`config.mk`:
```
export PLATFORM = ihp-sg13g2
export DESIGN_NAME = mem_port_arbiter
export DESIGN_NICKNAME = d
export VERILOG_FILES = /design/src/rtl/mem_port_arbiter_pkg.sv /design/src/rtl/mem_port_arbiter_mux.sv /design/src/rtl/mem_port_arbiter.sv
export SDC_FILE = /design/constraint.sdc
export NUM_CORES = 1
export LEC_CHECK = 0
export ABC_AREA = 1
export BUFFER_PORTS_ARGS = -buffer_cell sg13g2_buf_2
export CAP_MARGIN = 15
export CORE_MARGIN = 17
export CORE_UTILIZATION = 34
export CTS_CLUSTER_SIZE = 7
export DETAILED_ROUTE_END_ITERATION = 10
export PLACE_DENSITY = 0.78
export SYNTH_ARGS = -nofsm -noshare
export SYNTH_HDL_FRONTEND = slang
export SYNTH_SLANG_ARGS = --single-unit
```
`constraint.sdc`:
```
create_clock -name clock -period 0.8 [get_ports clock]
set_input_delay 0 -clock clock [delete_from_list [all_inputs] [get_ports clock]]
set_output_delay 0 -clock clock [all_outputs]
set_load 0.1 [all_outputs]
```
`src/rtl/mem_port_arbiter_pkg.sv`:
```
// Shared types and constants for the two-port round-robin memory arbiter.
// The timeout feature is controlled by the ARB_TIMEOUT_EN macro (see mem_port_arbiter.sv).
package mem_port_arbiter_pkg;

    typedef enum logic [1:0] {
        ST_IDLE = 2'd0,
        ST_BUSY = 2'd1,
        ST_ACK  = 2'd2
    } arb_state_e;

    localparam logic PORT_IF = 1'b0;
    localparam logic PORT_LS = 1'b1;

    localparam int TIMEOUT_CYCLES_DEF = 255;
    localparam int TO_CNT_W_DEF       = 8;

    // On a tie the port that did not win last time gets the grant.
    function automatic logic rr_pick(input logic req0, input logic req1, input logic last_grant);
        logic pick;
        pick = PORT_IF;
        if (req0 && req1) begin
            pick = ~last_grant;
        end else if (req1) begin
            pick = PORT_LS;
        end
        return pick;
    endfunction

endpackage

```
`src/rtl/mem_port_arbiter_mux.sv`:
```
// 32-bit two-input multiplexer used for the arbiter's address and write-data paths.
module mux2x1_32bit (
    input  logic        sel_i,
    input  logic [31:0] in0_i,
    input  logic [31:0] in1_i,
    output logic [31:0] out_o
);

    assign out_o = sel_i ? in1_i : in0_i;

endmodule

```
`src/rtl/mem_port_arbiter.sv`:
```
// Round-robin arbiter sharing one memory port between instruction fetch (port 0) and load/store (port 1).
// Define ARB_TIMEOUT_EN to abort a BUSY transfer after TIMEOUT_CYCLES cycles without mem_ready.
module mem_port_arbiter
    import mem_port_arbiter_pkg::*;
#(
    parameter int TIMEOUT_CYCLES = TIMEOUT_CYCLES_DEF,
    parameter int TO_CNT_W       = TO_CNT_W_DEF
) (
    input  logic        clock,
    input  logic        reset_n,
    input  logic        req0,
    input  logic        req1,
    input  logic        we0,
    input  logic        we1,
    input  logic [31:0] addr0,
    input  logic [31:0] addr1,
    input  logic [31:0] wdata0,
    input  logic [31:0] wdata1,
    output logic        ack0,
    output logic        ack1,
    output logic [31:0] rdata,
    output logic        mem_req,
    output logic        mem_we,
    output logic [31:0] mem_addr,
    output logic [31:0] mem_wdata,
    input  logic        mem_ready,
    input  logic [31:0] mem_rdata,
    output logic        sel,
    output logic        err,
    output logic [1:0]  dbg_state_o
);

    if (TIMEOUT_CYCLES >= (1 << TO_CNT_W) || TIMEOUT_CYCLES < 1) begin : g_bad_cfg
        $error("mem_port_arbiter: TIMEOUT_CYCLES must be in 1 .. 2**TO_CNT_W-1");
    end

    arb_state_e  state_q, state_d;
    logic        sel_q, sel_d;
    logic        last_q, last_d;
    logic [31:0] rdata_q, rdata_d;
    logic        mem_req_q, mem_req_d;

`ifdef ARB_TIMEOUT_EN
    logic [TO_CNT_W-1:0] cnt_q, cnt_d;
    logic                to_q, to_d;
`endif

    mux2x1_32bit u_addr_mux (
        .sel_i (sel_q),
        .in0_i (addr0),
        .in1_i (addr1),
        .out_o (mem_addr)
    );

    mux2x1_32bit u_wdata_mux (
        .sel_i (sel_q),
        .in0_i (wdata0),
        .in1_i (wdata1),
        .out_o (mem_wdata)
    );

    assign mem_we = sel_q ? we1 : we0;

    always_comb begin
        state_d = state_q;
        sel_d   = sel_q;
        last_d  = last_q;
        rdata_d = rdata_q;
`ifdef ARB_TIMEOUT_EN
        cnt_d   = cnt_q;
        to_d    = 1'b0;
`endif
        case (state_q)
            ST_IDLE: begin
                if (req0 || req1) begin
                    sel_d   = rr_pick(req0, req1, last_q);
                    last_d  = sel_d;
                    state_d = ST_BUSY;
`ifdef ARB_TIMEOUT_EN
                    cnt_d   = '0;
`endif
                end
            end
            ST_BUSY: begin
                if (mem_ready) begin
                    if (!mem_we) begin
                        rdata_d = mem_rdata;
                    end
                    state_d = ST_ACK;
                end else begin
`ifdef ARB_TIMEOUT_EN
                    // Abort on the cycle that would make the stall count reach the limit.
                    cnt_d = cnt_q + 1'b1;
                    if (cnt_d == TIMEOUT_CYCLES[TO_CNT_W-1:0]) begin
                        state_d = ST_ACK;
                        rdata_d = 32'h0;
                        to_d    = 1'b1;
                    end
`endif
                end
            end
            ST_ACK: begin
                state_d = ST_IDLE;
            end
            default: begin
                state_d = ST_IDLE;
            end
        endcase
        mem_req_d = (state_d == ST_BUSY);
    end

    always_ff @(posedge clock or negedge reset_n) begin
        if (!reset_n) begin
            state_q   <= ST_IDLE;
            sel_q     <= PORT_IF;
            last_q    <= PORT_LS;
            rdata_q   <= 32'h0;
            mem_req_q <= 1'b0;
        end else begin
            state_q   <= state_d;
            sel_q     <= sel_d;
            last_q    <= last_d;
            rdata_q   <= rdata_d;
            mem_req_q <= mem_req_d;
        end
    end

`ifdef ARB_TIMEOUT_EN
    always_ff @(posedge clock or negedge reset_n) begin
        if (!reset_n) begin
            cnt_q <= '0;
            to_q  <= 1'b0;
        end else begin
            cnt_q <= cnt_d;
            to_q  <= to_d;
        end
    end

    assign err = to_q;
`else
    assign err = 1'b0;
`endif

    assign ack0        = (state_q == ST_ACK) && (sel_q == PORT_IF);
    assign ack1        = (state_q == ST_ACK) && (sel_q == PORT_LS);
    assign rdata       = rdata_q;
    assign mem_req     = mem_req_q;
    assign sel         = sel_q;
    assign dbg_state_o = state_q;

endmodule

```
== Yosys cells after proc, flatten, opt, wreduce, memory -nomap -nowiden ==
Cells that the tools add are included.

* Input bits: 167
* Logic and storage cells: 26
* Bits in registers: 37
* Output and inout port bits: 104

* Multiplexer cells: 8
* Equal/unequal tests: 3
* Bitwise operators: 3
* Reductions and logical operators: 7

{| class="wikitable"
|+ Operator list
! cell !! number
|-
| $mux W32 || 2
|-
| $eq A2 B1 Y1 const B || 2
|-
| $mux W2 || 2
|-
| $pmux W2 S2 || 1
|-
| $logic_and A1 B1 Y1 || 3
|-
| $mux W1 || 3
|-
| $not A1 Y1 || 3
|-
| $reduce_and A3 Y1 || 1
|-
| $eq A2 B2 Y1 const B || 1
|-
| $logic_not A2 Y1 || 1
|-
| $reduce_and A2 Y1 || 1
|-
| $logic_or A1 B1 Y1 || 1
|}

== Logic depth before layout (Yosys ltp) ==
Gate-level depths: netlist (run 1).

* Depth after elaboration: 4
* Depth in mapped cells: 8
* Gate-level depth less buffers: 6

== Modules after synthesis ==
Synthesis (run 1) repeated with hierarchy kept, for this count alone.

* Cell total of the unflattened synthesis: 376
* Area total of the unflattened synthesis: 5452.3 um^2

{| class="wikitable"
|+ By module, submodules not included
! module !! times used !! sequential area each (um^2) !! area an instance (um^2) !! cells each
|-
| mem_port_arbiter || 1 || 1763.6 || 3050.0 || 168
|-
| mux2x1_32bit || 2 || 0.0 || 1201.1 || 104
|}

== Worst setup path before layout (run 1) ==
No wires, ideal clock.

* Path type: register to output
* From: register sel_q, in the netlist sel
* To: output ack0
* Stages on the path, launching flop included: 5
* Slack: -0.964 ns
* Buffers on the path: 3
* Required time: 0.800 ns
* Arrival: 1.764 ns
* Path through: dfrbpq_1 -> buf_8 -> buf_4 -> buf_2 -> nor3_1

* Cells in the longest elaborated chain, start to end: 2

{| class="wikitable"
|+ Ends and longest elaborated chain
! item !! line !! source
|-
| start: declaration || mem_port_arbiter.sv:38 || <nowiki>logic sel_q, sel_d;</nowiki>
|-
| start signal: assignment || mem_port_arbiter.sv:121 || <nowiki>sel_q <= sel_d;</nowiki>
|-
| $not A1 Y1 || mem_port_arbiter.sv:144 || <nowiki>assign ack0 = (state_q == ST_ACK) && (sel_q == PORT_IF);</nowiki>
|-
| $logic_and A1 B1 Y1 || mem_port_arbiter.sv:144 ||
|-
| end: declaration || mem_port_arbiter.sv:19 || <nowiki>output logic ack0,</nowiki>
|}

Every way passes these cells.

== Final worst setup path (run 1) ==
* From: register sel_q, in the netlist sel
* To: register rdata_q[6], in the netlist rdata[6]

* Cells in the longest elaborated chain, start to end: 3

{| class="wikitable"
|+ Ends and longest elaborated chain
! item !! line !! source
|-
| $mux W1 || mem_port_arbiter.sv:62 || <nowiki>assign mem_we = sel_q ? we1 : we0;</nowiki>
|-
| $not A1 Y1 (no source line) || - ||
|-
| $reduce_and A3 Y1 (no source line) || - ||
|-
| end signal: assignment || mem_port_arbiter.sv:123 || <nowiki>rdata_q <= rdata_d;</nowiki>
|-
| end: declaration || mem_port_arbiter.sv:40 || <nowiki>logic [31:0] rdata_q, rdata_d;</nowiki>
|}

Every way passes these cells.
A chain may end at the register's enable or synchronous reset.

==> results of run 1 <==
[critical path, stage by stage (launching register included)]
cell and delay [ps]:
dfrbpq_2 250, buf_8 110, inv_8 20, nand2_2 30, nand2_2 70, nor2_2 120, buf_8 120, buf_16 80
nand2_1 80, nand2_1 60
[worst paths after layout]
path / depth (start not counted) / slack, ps / start / endpoint
max in group asynchronous: 3 / 100 / reset_n / rdata[5]
hold reg to reg: 2 / 290 / rdata[17] / rdata[17]
setup / recovery: 9 / -240 / sel / rdata[6]
hold / removal: 3 / 40 / req1 / sel
setup reg to reg: 9 / -240 / sel / rdata[6]
min in group asynchronous: 2 / 390 / reset_n / rdata[3]
[placed cells by master, fill, tap and decap left out]
cell	instances
buf_1	23
buf_16	75
buf_2	204
buf_4	10
buf_8	22
dfrbpq_1	33
dfrbpq_2	3
dlygate4sd3_1	34
inv_1	7
inv_2	1
inv_8	1
mux2_2	64
nand2_1	84
nand2_2	23
nand2b_1	1
nand3_1	1
nor2_2	2
nor2b_2	1
nor3_2	2
o21ai_1	4
tielo	1
[sequential cells by signal (all words and copies together) (netlist names)]
name,flops
rdata,32
dbg_state_o,2
last_q,1
sel,1
[kinds of logic (layout without fill, tap and decap cells)]
family	count (synthesis)	after routing	share of synthesized area [%]
AOI/OAI and AO/OA	4	4	0.882
buffers and inverters	21	377	6.22
DFF	36	36	42.9
muxes	64	64	28.2
other	1	1	0.176
and+or+nand+nor	114	114	21.6
[per-layer routing]
layer | GRT usage, % | part of all wire, % | vias up | wire length [um]
Metal1 | - | - | 1513 | -
Metal2 | 39.3 | 50 | 1751 | 12900
Metal3 | 23.0 | 43 | 208 | 11100
Metal4 | 0.880 | 6.5 | 2 | 1670
Metal5 | 0 | 0.16 | - | 42
[layout make-up]
type | instances | area, um2 | share of cell area [%]
sequential | 36 | 1770 | 16.5
tie | 1 | 7.26 | 0.0676
clock buffer | 12 | 152 | 1.42
multi-input combinational | 182 | 2260 | 21.0
timing repair buffer | 356 | 6490 | 60.4
inverter | 5 | 41.7 | 0.389
clock inverter | 4 | 21.8 | 0.203
[power by group through the flow]
stage	clock network (mW)	logic, mW	registers, mW
final	0.922	15.1	4.00
after global routing	1.00	15.4	4.06
after CTS	0.909	14.4	3.92
after detailed placement	0	13.5	3.94
after global placement	0	13.3	3.90
after floorplan	0	5.38	6.60
[per-stage QoR]
stage	total power, mW	hold WS [ps]
final	20.0	37.8
after global routing	20.5	62.9
after CTS	19.2	48.7
after detailed placement	17.5	168
after global placement	17.2	160
after floorplan	12.0	82.1
[repair_timing]
action,in CTS,in global routing
hold buffers,34,0
endpoints found under the hold margin,35,0
setup endpoints to repair,101,105
setup buffers,10,6
gates resized for setup,39,20
pin swaps,3,1
==> impl_results.md, run 1 <==
* Initial Utilization at 35.5%
* Wire length per cell at 43.2 um
* Max Freq at 959 MHz
* CTS max path bufs at 2
* Die ar. at 20,700 um2
* Die X at 144 um
* Seq/Total Area, Yosys at 42.9%
* Routed vias at 3,474
* Ys flop type: dfrbpq_1
* IR drop worst, VDD at 17,800 uV
* Pin count of the biggest net entering global routing at 9
* Tap Cells at 0
* Overall routing resource usage at 15.3%
* Slew @ Worst Pin at 273 ps
* Die Ht at 144 um
* Mapped Nets at 407
* Vias in the first global route at 3,282
* Crit start category: flop
* Diode count at 0
* Post-Syn Area at 4120 um2
* Clock tree sinks at 36
* Critical Path AT at 1150 ps
* Grt total ovfl at 0
* Crit path max fanout at 8
* Max H-tree Level at 3
* Layout Cells excl Fill at 596
* Leak pwr at 247 nW
* CP Class: flop to flop
* Fillers at 245
* Placed cells at 530
* Setup Total Neg Slack at -18,460 ps
* Detailed-route DRC error count at 0
* Drt pass-1 iters at 5
* Net Sw Power at 9.50 mW
* Area post-placement at 9380 um2
* Nets at 758
* YS warnings at 1
* Flop pwr share at 20.0%
* CP Data Required Time at 910 ps
* Area share of the largest cell type after synthesis at 42.9%
* Syn avg cell area at 17.1 um2
* Max-fanout violation count at 0
* Crit. End Element: flop
* Fin util at 92.7%
* Clock Latency Late Sink at 220 ps
* Crit share post-route at 130%
* Synthesized instance count at 240
* Clock share of power at 4.6%
* Top-level I/O count at 271
* Initial antenna violation count at 0
* Rel. slew slack at 89.1%
* Worst-path clk slew at 40 ps
* Pwr dens at 1860 nW/um2
* Sw frac at 47.5%
* Min Tclk post-route at 1040 ps
* Top post-synthesis cells by area: dfrbpq_1 43%, mux2_1 28%, nand2_1 17%, nand2_2 3.4%, buf_8 2.3%
* Max-cap violations at 0
* Vias per cell at 5.83
* Failing checks: negative setup slack
* Port Buffers at 269
* Core Region at 11,600 um2
* Synth cell types at 19
* Finished Cell Area at 10,700 um2
* Clock Root Buffer: buf_4
* Layout cell share with drive strength beyond 1 at 68.5%
* Gp weighted congestion at 0.702
* Worst setup margin at -243 ps
* First-pass GRT wire length at 33.2 mm
* Violation count after the first detailed-route iteration at 407
* Comb pwr share at 75.4%
* Slew Limit Fails at 0
* Unrepaired setup endpoints after global routing: true
* Leading area contributor after synthesis: dfrbpq_1
* Max Clock Skew at 4.78 ps
* Post-Route WL at 25.8 mm
* P&R area growth vs syn at 161%
* Clock buffer count from CTS at 9
* Row count at 28
* Status: finished with violations
* Final ANT Viol Nets at 0
* Hold Path Class: input port to flop
* Yosys reg bits at 36
* Final hold violations at 0
* CTS tree: built
* Most frequent cell after synthesis: nand2_1
* Top cells by count, synth: 94 x nand2_1, 64 x mux2_1, 36 x dfrbpq_1
* Dpl hpwl at 18.4 mm
* Setup WS pre-CTS at -108 ps
* Internal at 10.5 mW
* Final setup viols at 102
Note: power is estimated with default switching activity, not from simulation.
==> run 2, diff against run 1 <==
==> constraint.sdc (replaced) <==
create_clock -name clock -period 0.9 [get_ports clock]
set_input_delay 0 -clock clock [delete_from_list [all_inputs] [get_ports clock]]
set_output_delay 0 -clock clock [all_outputs]
set_load 0.1 [all_outputs]
==> impl_results.md, run 2 (synthesis results as in run 1) <==
* Max-fanout violation count at 0 (unchanged)
* Final Hold Slack at 42.2 ps (+4.42 ps)
* Status: finished with violations
* Vias per cell at 5.62 (-3.6%)
* Clock tree sinks at 36 (unchanged)
* R2R depth at 8 (-1)
* Crit start category: flop
* Top-level I/O count at 271 (unchanged)
* Gp weighted congestion at 0.699 (-0.46%)
* Violation count after the first detailed-route iteration at 352 (-14%)
* Port Buffers at 269 (unchanged)
* Worst setup margin at -125 ps (+118 ps)
* Detailed-route DRC error count at 0 (unchanged)
* Max incr delay on CP at 210 ps (-40 ps)
* Initial Utilization at 35.5% (unchanged)
* Row count at 28 (unchanged)
* RR Startpoint: sel
* CTS max path bufs at 2 (unchanged)
* First-pass GRT wire length at 31.9 mm (-4.1%)
* Grt total ovfl at 0 (unchanged)
* Pwr dens at 1650 nW/um2 (-11%)
* Final ANT Viol Nets at 0 (unchanged)
* Clock Root Buffer: buf_4
* Post-Route WL at 24.1 mm (-6.3%)
* P&R area growth vs syn at 155%
* Crit share post-route at 114%
* Diode count at 0 (unchanged)
* Max H-tree Level at 3 (unchanged)
* Dpl hpwl at 17.8 mm (-3.2%)
* Initial antenna violation count at 0 (unchanged)
* Setup Total Neg Slack at -7100 ps (+11,360 ps)
* End of the worst register-to-register path: rdata[15]
* Final setup viols at 95 (-6.9%)
* Core Region at 11,600 um2 (unchanged)
* Slew Limit Fails at 0 (unchanged)
* Layout cell share with drive strength beyond 1 at 69.1% (+0.66 points)
* IR drop worst, VDD at 46,300 uV (+160%)
* Unrepaired setup endpoints after global routing: true
* Nets at 751 (-0.92%)
* Final hold violations at 0 (unchanged)
* Most used cell, CP: buf_8
* Reg-to-reg slack, setup at -80 ps (+160 ps)
* Max-cap violations at 0 (unchanged)
* Max reg flops at 32 (unchanged)
* Tap Cells at 0 (unchanged)
* CP Data Required Time at 900 ps (about the same)
* Crit path max fanout at 7 (-1)
* Layout Cells excl Fill at 586 (-1.7%)
* Most frequent cells in the layout: 208 x buf_2, 87 x nand2_1, 72 x buf_16
* Most common cell after layout, fill and taps aside: buf_2
* WL Metal4 at 1.49 mm (-11%)
* Critical path's top delay family: buffers and inverters
* Failing checks: negative setup slack
* Die X at 144 um (unchanged)
* Max Clock Skew at 3.52 ps (-1.26 ps)
* Area post-placement at 9260 um2 (-1.4%)
* Pin count of the biggest net entering global routing at 9 (unchanged)
* Die ar. at 20,700 um2 (unchanged)
* Max Freq at 975 MHz
* Overall routing resource usage at 14.7% (-0.57 points)
* Rel. slew slack at 89.5% (+0.37 points)
* Hold Path Class: input port to async pin
* Vias in the first global route at 3,201 (-2.5%)
* WL Metal2 at 11.8 mm (-8.8%)
* Drt pass-1 iters at 4 (-1)
* Slew @ Worst Pin at 264 ps (-9.32 ps)
* Wire length per cell at 41.2 um (-4.7%)
* Die Ht at 144 um (unchanged)
* Critical Path AT at 1030 ps (-120 ps)
* CP max-delay cell: dfrbpq_2
* Worst-path clk slew at 40 ps (about the same)
* CP Class: flop to output port
* Clock buffer count from CTS at 9 (unchanged)
* CTS tree: built
* Leak pwr at 255 nW (+3.3%)
* Finished Cell Area at 10,500 um2 (-2.1%)
* Metal3 wire len at 10.8 mm (-2.4%)
* Routed vias at 3,292 (-5.2%)
* WP depth at 5 (-4)
* Clock Latency Late Sink at 220 ps (about the same)
* Placed cells at 527 (-0.57%)
* CP cell instances: buf_8 > buf_2 > buf_8 > mux2_2 > buf_16
* Min Tclk post-route at 1030 ps
* CP bufs+invs at 4 (unchanged)
* Crit. End Element: output port
## run 2: worst max path at each step
stage	start	endpoint	slack (ps)
after floorplan	sel	rdata[13]	-430
after global placement	dbg_state_o[1]	rdata[31]	40
after detailed placement	sel	rdata[30]	-20
after CTS	sel	mem_addr[18]	-100
after global routing	sel	mem_addr[29]	-170
final	sel	mem_addr[5]	-130
## run 2: worst reg2reg max path: stages, from the launching register on
cell	delay [ps]
dfrbpq_2	210
buf_4	120
nand2_1	70
nand2_1	70
nand2_2	70
buf_8	100
buf_4	90
nand2_1	40
nand2_1	70
## run 2: what timing repair did
action	CTS	global route
setup buffers	4	8
hold buffers	34	0
endpoints found under the setup margin	73	99
hold endpoints to repair	35	0
pin swaps	1	0
gates resized for setup	21	22
## run 2: cell type report
cell class | count | area, um2
clock buffer | 9 | 131
clock inverter | 4 | 21.8
fill | 264 | 1080
inverter | 5 | 41.7
multi-input combinational | 182 | 2240
sequential | 36 | 1770
tie | 1 | 7.26
timing repair buffer | 349 | 6290
## run 2: power by group
part | internal (mW) | total (mW) | switching [mW]
logic | 5.51 | 13.1 | 7.57
registers | 3.20 | 3.51 | 0.308
clock network | 0.379 | 0.757 | 0.378
total | 9.09 | 17.3 | 8.25
## run 2: metal layers
metal / track usage, % / part of all wire (%) / vias to the layer above
Metal5: 0 / 0 / -
Metal4: 0.594 / 6.2 / 0
Metal3: 23.5 / 45 / 186
Metal2: 36.3 / 49 / 1608
Metal1: - / - / 1498
## run 2: per-stage QoR
step,power (mW),worst slack [ps],utilization (%)
after floorplan,10.6,-426,-
after global placement,15.2,44.9,79.9
after detailed placement,15.5,-18.3,79.9
after CTS,16.7,-102,88.4
after global routing,17.8,-175,90.7
final,17.3,-125,90.7
==> run 3, diff against run 2 <==
--- a/config.mk
+++ b/config.mk
@@ -8,11 +8,13 @@
 export ABC_AREA = 1
 export BUFFER_PORTS_ARGS = -buffer_cell sg13g2_buf_2
 export CAP_MARGIN = 15
+export CORE_ASPECT_RATIO = 0.8
 export CORE_MARGIN = 17
 export CORE_UTILIZATION = 34
 export CTS_CLUSTER_SIZE = 7
 export DETAILED_ROUTE_END_ITERATION = 10
 export PLACE_DENSITY = 0.78
+export SKIP_LAST_GASP = 1
 export SYNTH_ARGS = -nofsm -noshare
 export SYNTH_HDL_FRONTEND = slang
 export SYNTH_SLANG_ARGS = --single-unit
==> impl_results.md, run 3 (synthesis results as in run 1) <==
* Status: finished with violations
* Failing checks: negative setup slack
* Detailed-route DRC error count at 0 (unchanged)
* Violation count after the first detailed-route iteration at 326 (-7.4%)
* Crit share post-route at 113% (-1.2 points)
* Metal3 wire len at 12.1 mm (+11%)
* Max Clock Skew at 7.96 ps (+4.44 ps)
* Most common cell after layout, fill and taps aside: buf_2
* CP bufs+invs at 5 (+1)
* Crit start category: flop
* Comb pwr share at 75.4% (about the same)
* Final ANT Viol Nets at 0 (unchanged)
* Layout cell share with drive strength beyond 1 at 74.1% (+5.0 points)
* Max-cap violations at 0 (unchanged)
* Critical path's top delay family: buffers and inverters
* Grt total ovfl at 0 (unchanged)
* P&R area growth vs syn at 161%
* Hold Path Class: input port to async pin
* R2R depth at 10 (+2)
* Overall routing resource usage at 15.4% (+0.70 points)
* Initial antenna violation count at 0 (unchanged)
* Wire length per cell at 44.3 um (+7.5%)
* Worst-path clk slew at 40 ps (about the same)
* CP max-delay cell: dfrbpq_2
* Power Total at 17.6 mW (+1.5%)
* Slew @ Worst Pin at 231 ps (-32.5 ps)
* Pin count of the biggest net entering global routing at 9 (unchanged)
* WP depth at 10 (+5)
* Core Region at 11,600 um2 (-0.14%)
* Routed vias at 3,359 (+2.0%)
* Slew Limit Fails at 0 (unchanged)
* Die X at 157 um (+9.0%)
* WL Metal4 at 1.17 mm (-22%)
* Clock share of power at 4.3% (about the same)
* Worst setup margin at -114 ps (+11.1 ps)
* Clock buffer count from CTS at 9 (unchanged)
* Vias per cell at 5.72 (+1.9%)
* Max Freq at 986 MHz (+1.1%)
* Row count at 25 (-11%)
* Setup Total Neg Slack at -6120 ps (+983 ps)
* WL Metal2 at 12.7 mm (+8.1%)
* Port Buffers at 269 (unchanged)
* Most frequent cells in the layout: 207 x buf_2, 76 x buf_16, 64 x mux2_2
* CTS max path bufs at 2 (unchanged)
* Clock Latency Late Sink at 220 ps (about the same)
* Die Ht at 132 um (-8.1%)
* Leak pwr at 249 nW (-2.2%)
* Max reg flops at 32 (unchanged)
* Net Sw Power at 8.42 mW (+2.1%)
* Max incr delay on CP at 200 ps (about the same)
* Rel. slew slack at 90.8% (+1.3 points)
* Tap Cells at 0 (unchanged)
* Final setup viols at 97 (+2.1%)
* Gp weighted congestion at 0.575 (-18%)
* Setup WS pre-CTS at 4.20 ps (+22.5 ps)
* IR drop worst, VDD at 17,400 uV (-62%)
* Nets at 752 (+0.13%)
* CP cell instances: buf_2 > buf_8 > inv_8 > nand2_2 > nand2_2 > nor2_2 > buf_8 > buf_1 > nand2_2 > nand2_2
* Die ar. at 20,800 um2 (+0.22%)
* Max-fanout violation count at 0 (unchanged)
* Max H-tree Level at 3 (unchanged)
* First-pass GRT wire length at 33.4 mm (+4.8%)
* Pwr dens at 1640 nW/um2 (-0.55%)
* Initial Utilization at 35.6% (+0.050 points)
* Sw frac at 47.9% (+0.27 points)
* Clock tree sinks at 36 (unchanged)
* Drt pass-1 iters at 4 (unchanged)
* Fillers at 228 (-14%)
* Crit. End Element: flop
* Critical Path AT at 1110 ps (+80 ps)
* Fin util at 92.7% (+2.0 points)
* Internal at 9.17 mW (+0.96%)
* Post-Route WL at 26.0 mm (+7.7%)
* Vias in the first global route at 3,254 (+1.7%)
* Unrepaired setup endpoints after global routing: true
* Final hold violations at 0 (unchanged)
* CP Class: flop to flop
* Flop pwr share at 20.3% (about the same)
* Min Tclk post-route at 1010 ps (-11.1 ps)
* Most used cell, CP: nand2_2
* Diode count at 0 (unchanged)
* Dpl hpwl at 18.6 mm (+4.4%)
* Top-level I/O count at 271 (unchanged)
* CTS tree: built
* Crit path max fanout at 8 (+1)
* Clock Root Buffer: buf_4
* CP Data Required Time at 1000 ps (+100 ps)
-- run 3: metal layers --
metal / share of wire [%] / up-vias / global-route usage [%]
Metal5: 0 / - / 0
Metal3: 46 / 174 / 24.3
Metal1: - / 1500 / -
Metal2: 49 / 1685 / 37.9
Metal4: 4.5 / 0 / 0.928
-- run 3: final cells by class --
class | instances | area (um2) | share of cell area (%)
clock buffers | 9 | 131 | 1.22
clock inverters | 4 | 21.8 | 0.203
inverters | 5 | 41.7 | 0.389
multi-input cells | 182 | 2360 | 22.0
flip-flops and latches | 36 | 1770 | 16.5
tie cells | 1 | 7.26 | 0.0677
repair buffers | 350 | 6390 | 59.6
-- run 3: final timing paths --
kind	start	to	slack [ps]
max	sel	rdata[9]	-110
min	reset_n	rdata[31]	20
max reg2reg	sel	rdata[9]	-110
min reg2reg	last_q	last_q	310
max in group asynchronous	reset_n	rdata[24]	590
min in group clock	req0	sel	80
-- run 3: through the flow --
step	cell area [um2]	cells	hold WS, ps
finish	10700	587	20.5
global route	10700	587	1.46
CTS	10400	580	2.73
detailed placement	9440	529	169
global placement	9440	529	166
floorplan	4320	240	82.1
-- run 3: repair_timing --
| action | CTS | global route |
|---|---|---|
| setup buffers | 4 | 10 |
| cloned | 0 | 0 |
| setup endpoints to repair | 65 | 98 |
| gates resized for setup | 16 | 53 |
| hold buffers | 34 | 0 |
| hold endpoints to repair | 35 | 0 |
| pin swaps | 0 | 12 |
-- run 3: power by group through the flow --
stage	Sequential, mW	Combinational (mW)	Clock (mW)
floorplan	5.87	4.78	0
global placement	3.50	12.0	0
detailed placement	3.53	12.1	0
CTS	3.49	12.7	0.760
global route	3.61	13.5	0.841
finish	3.56	13.3	0.761
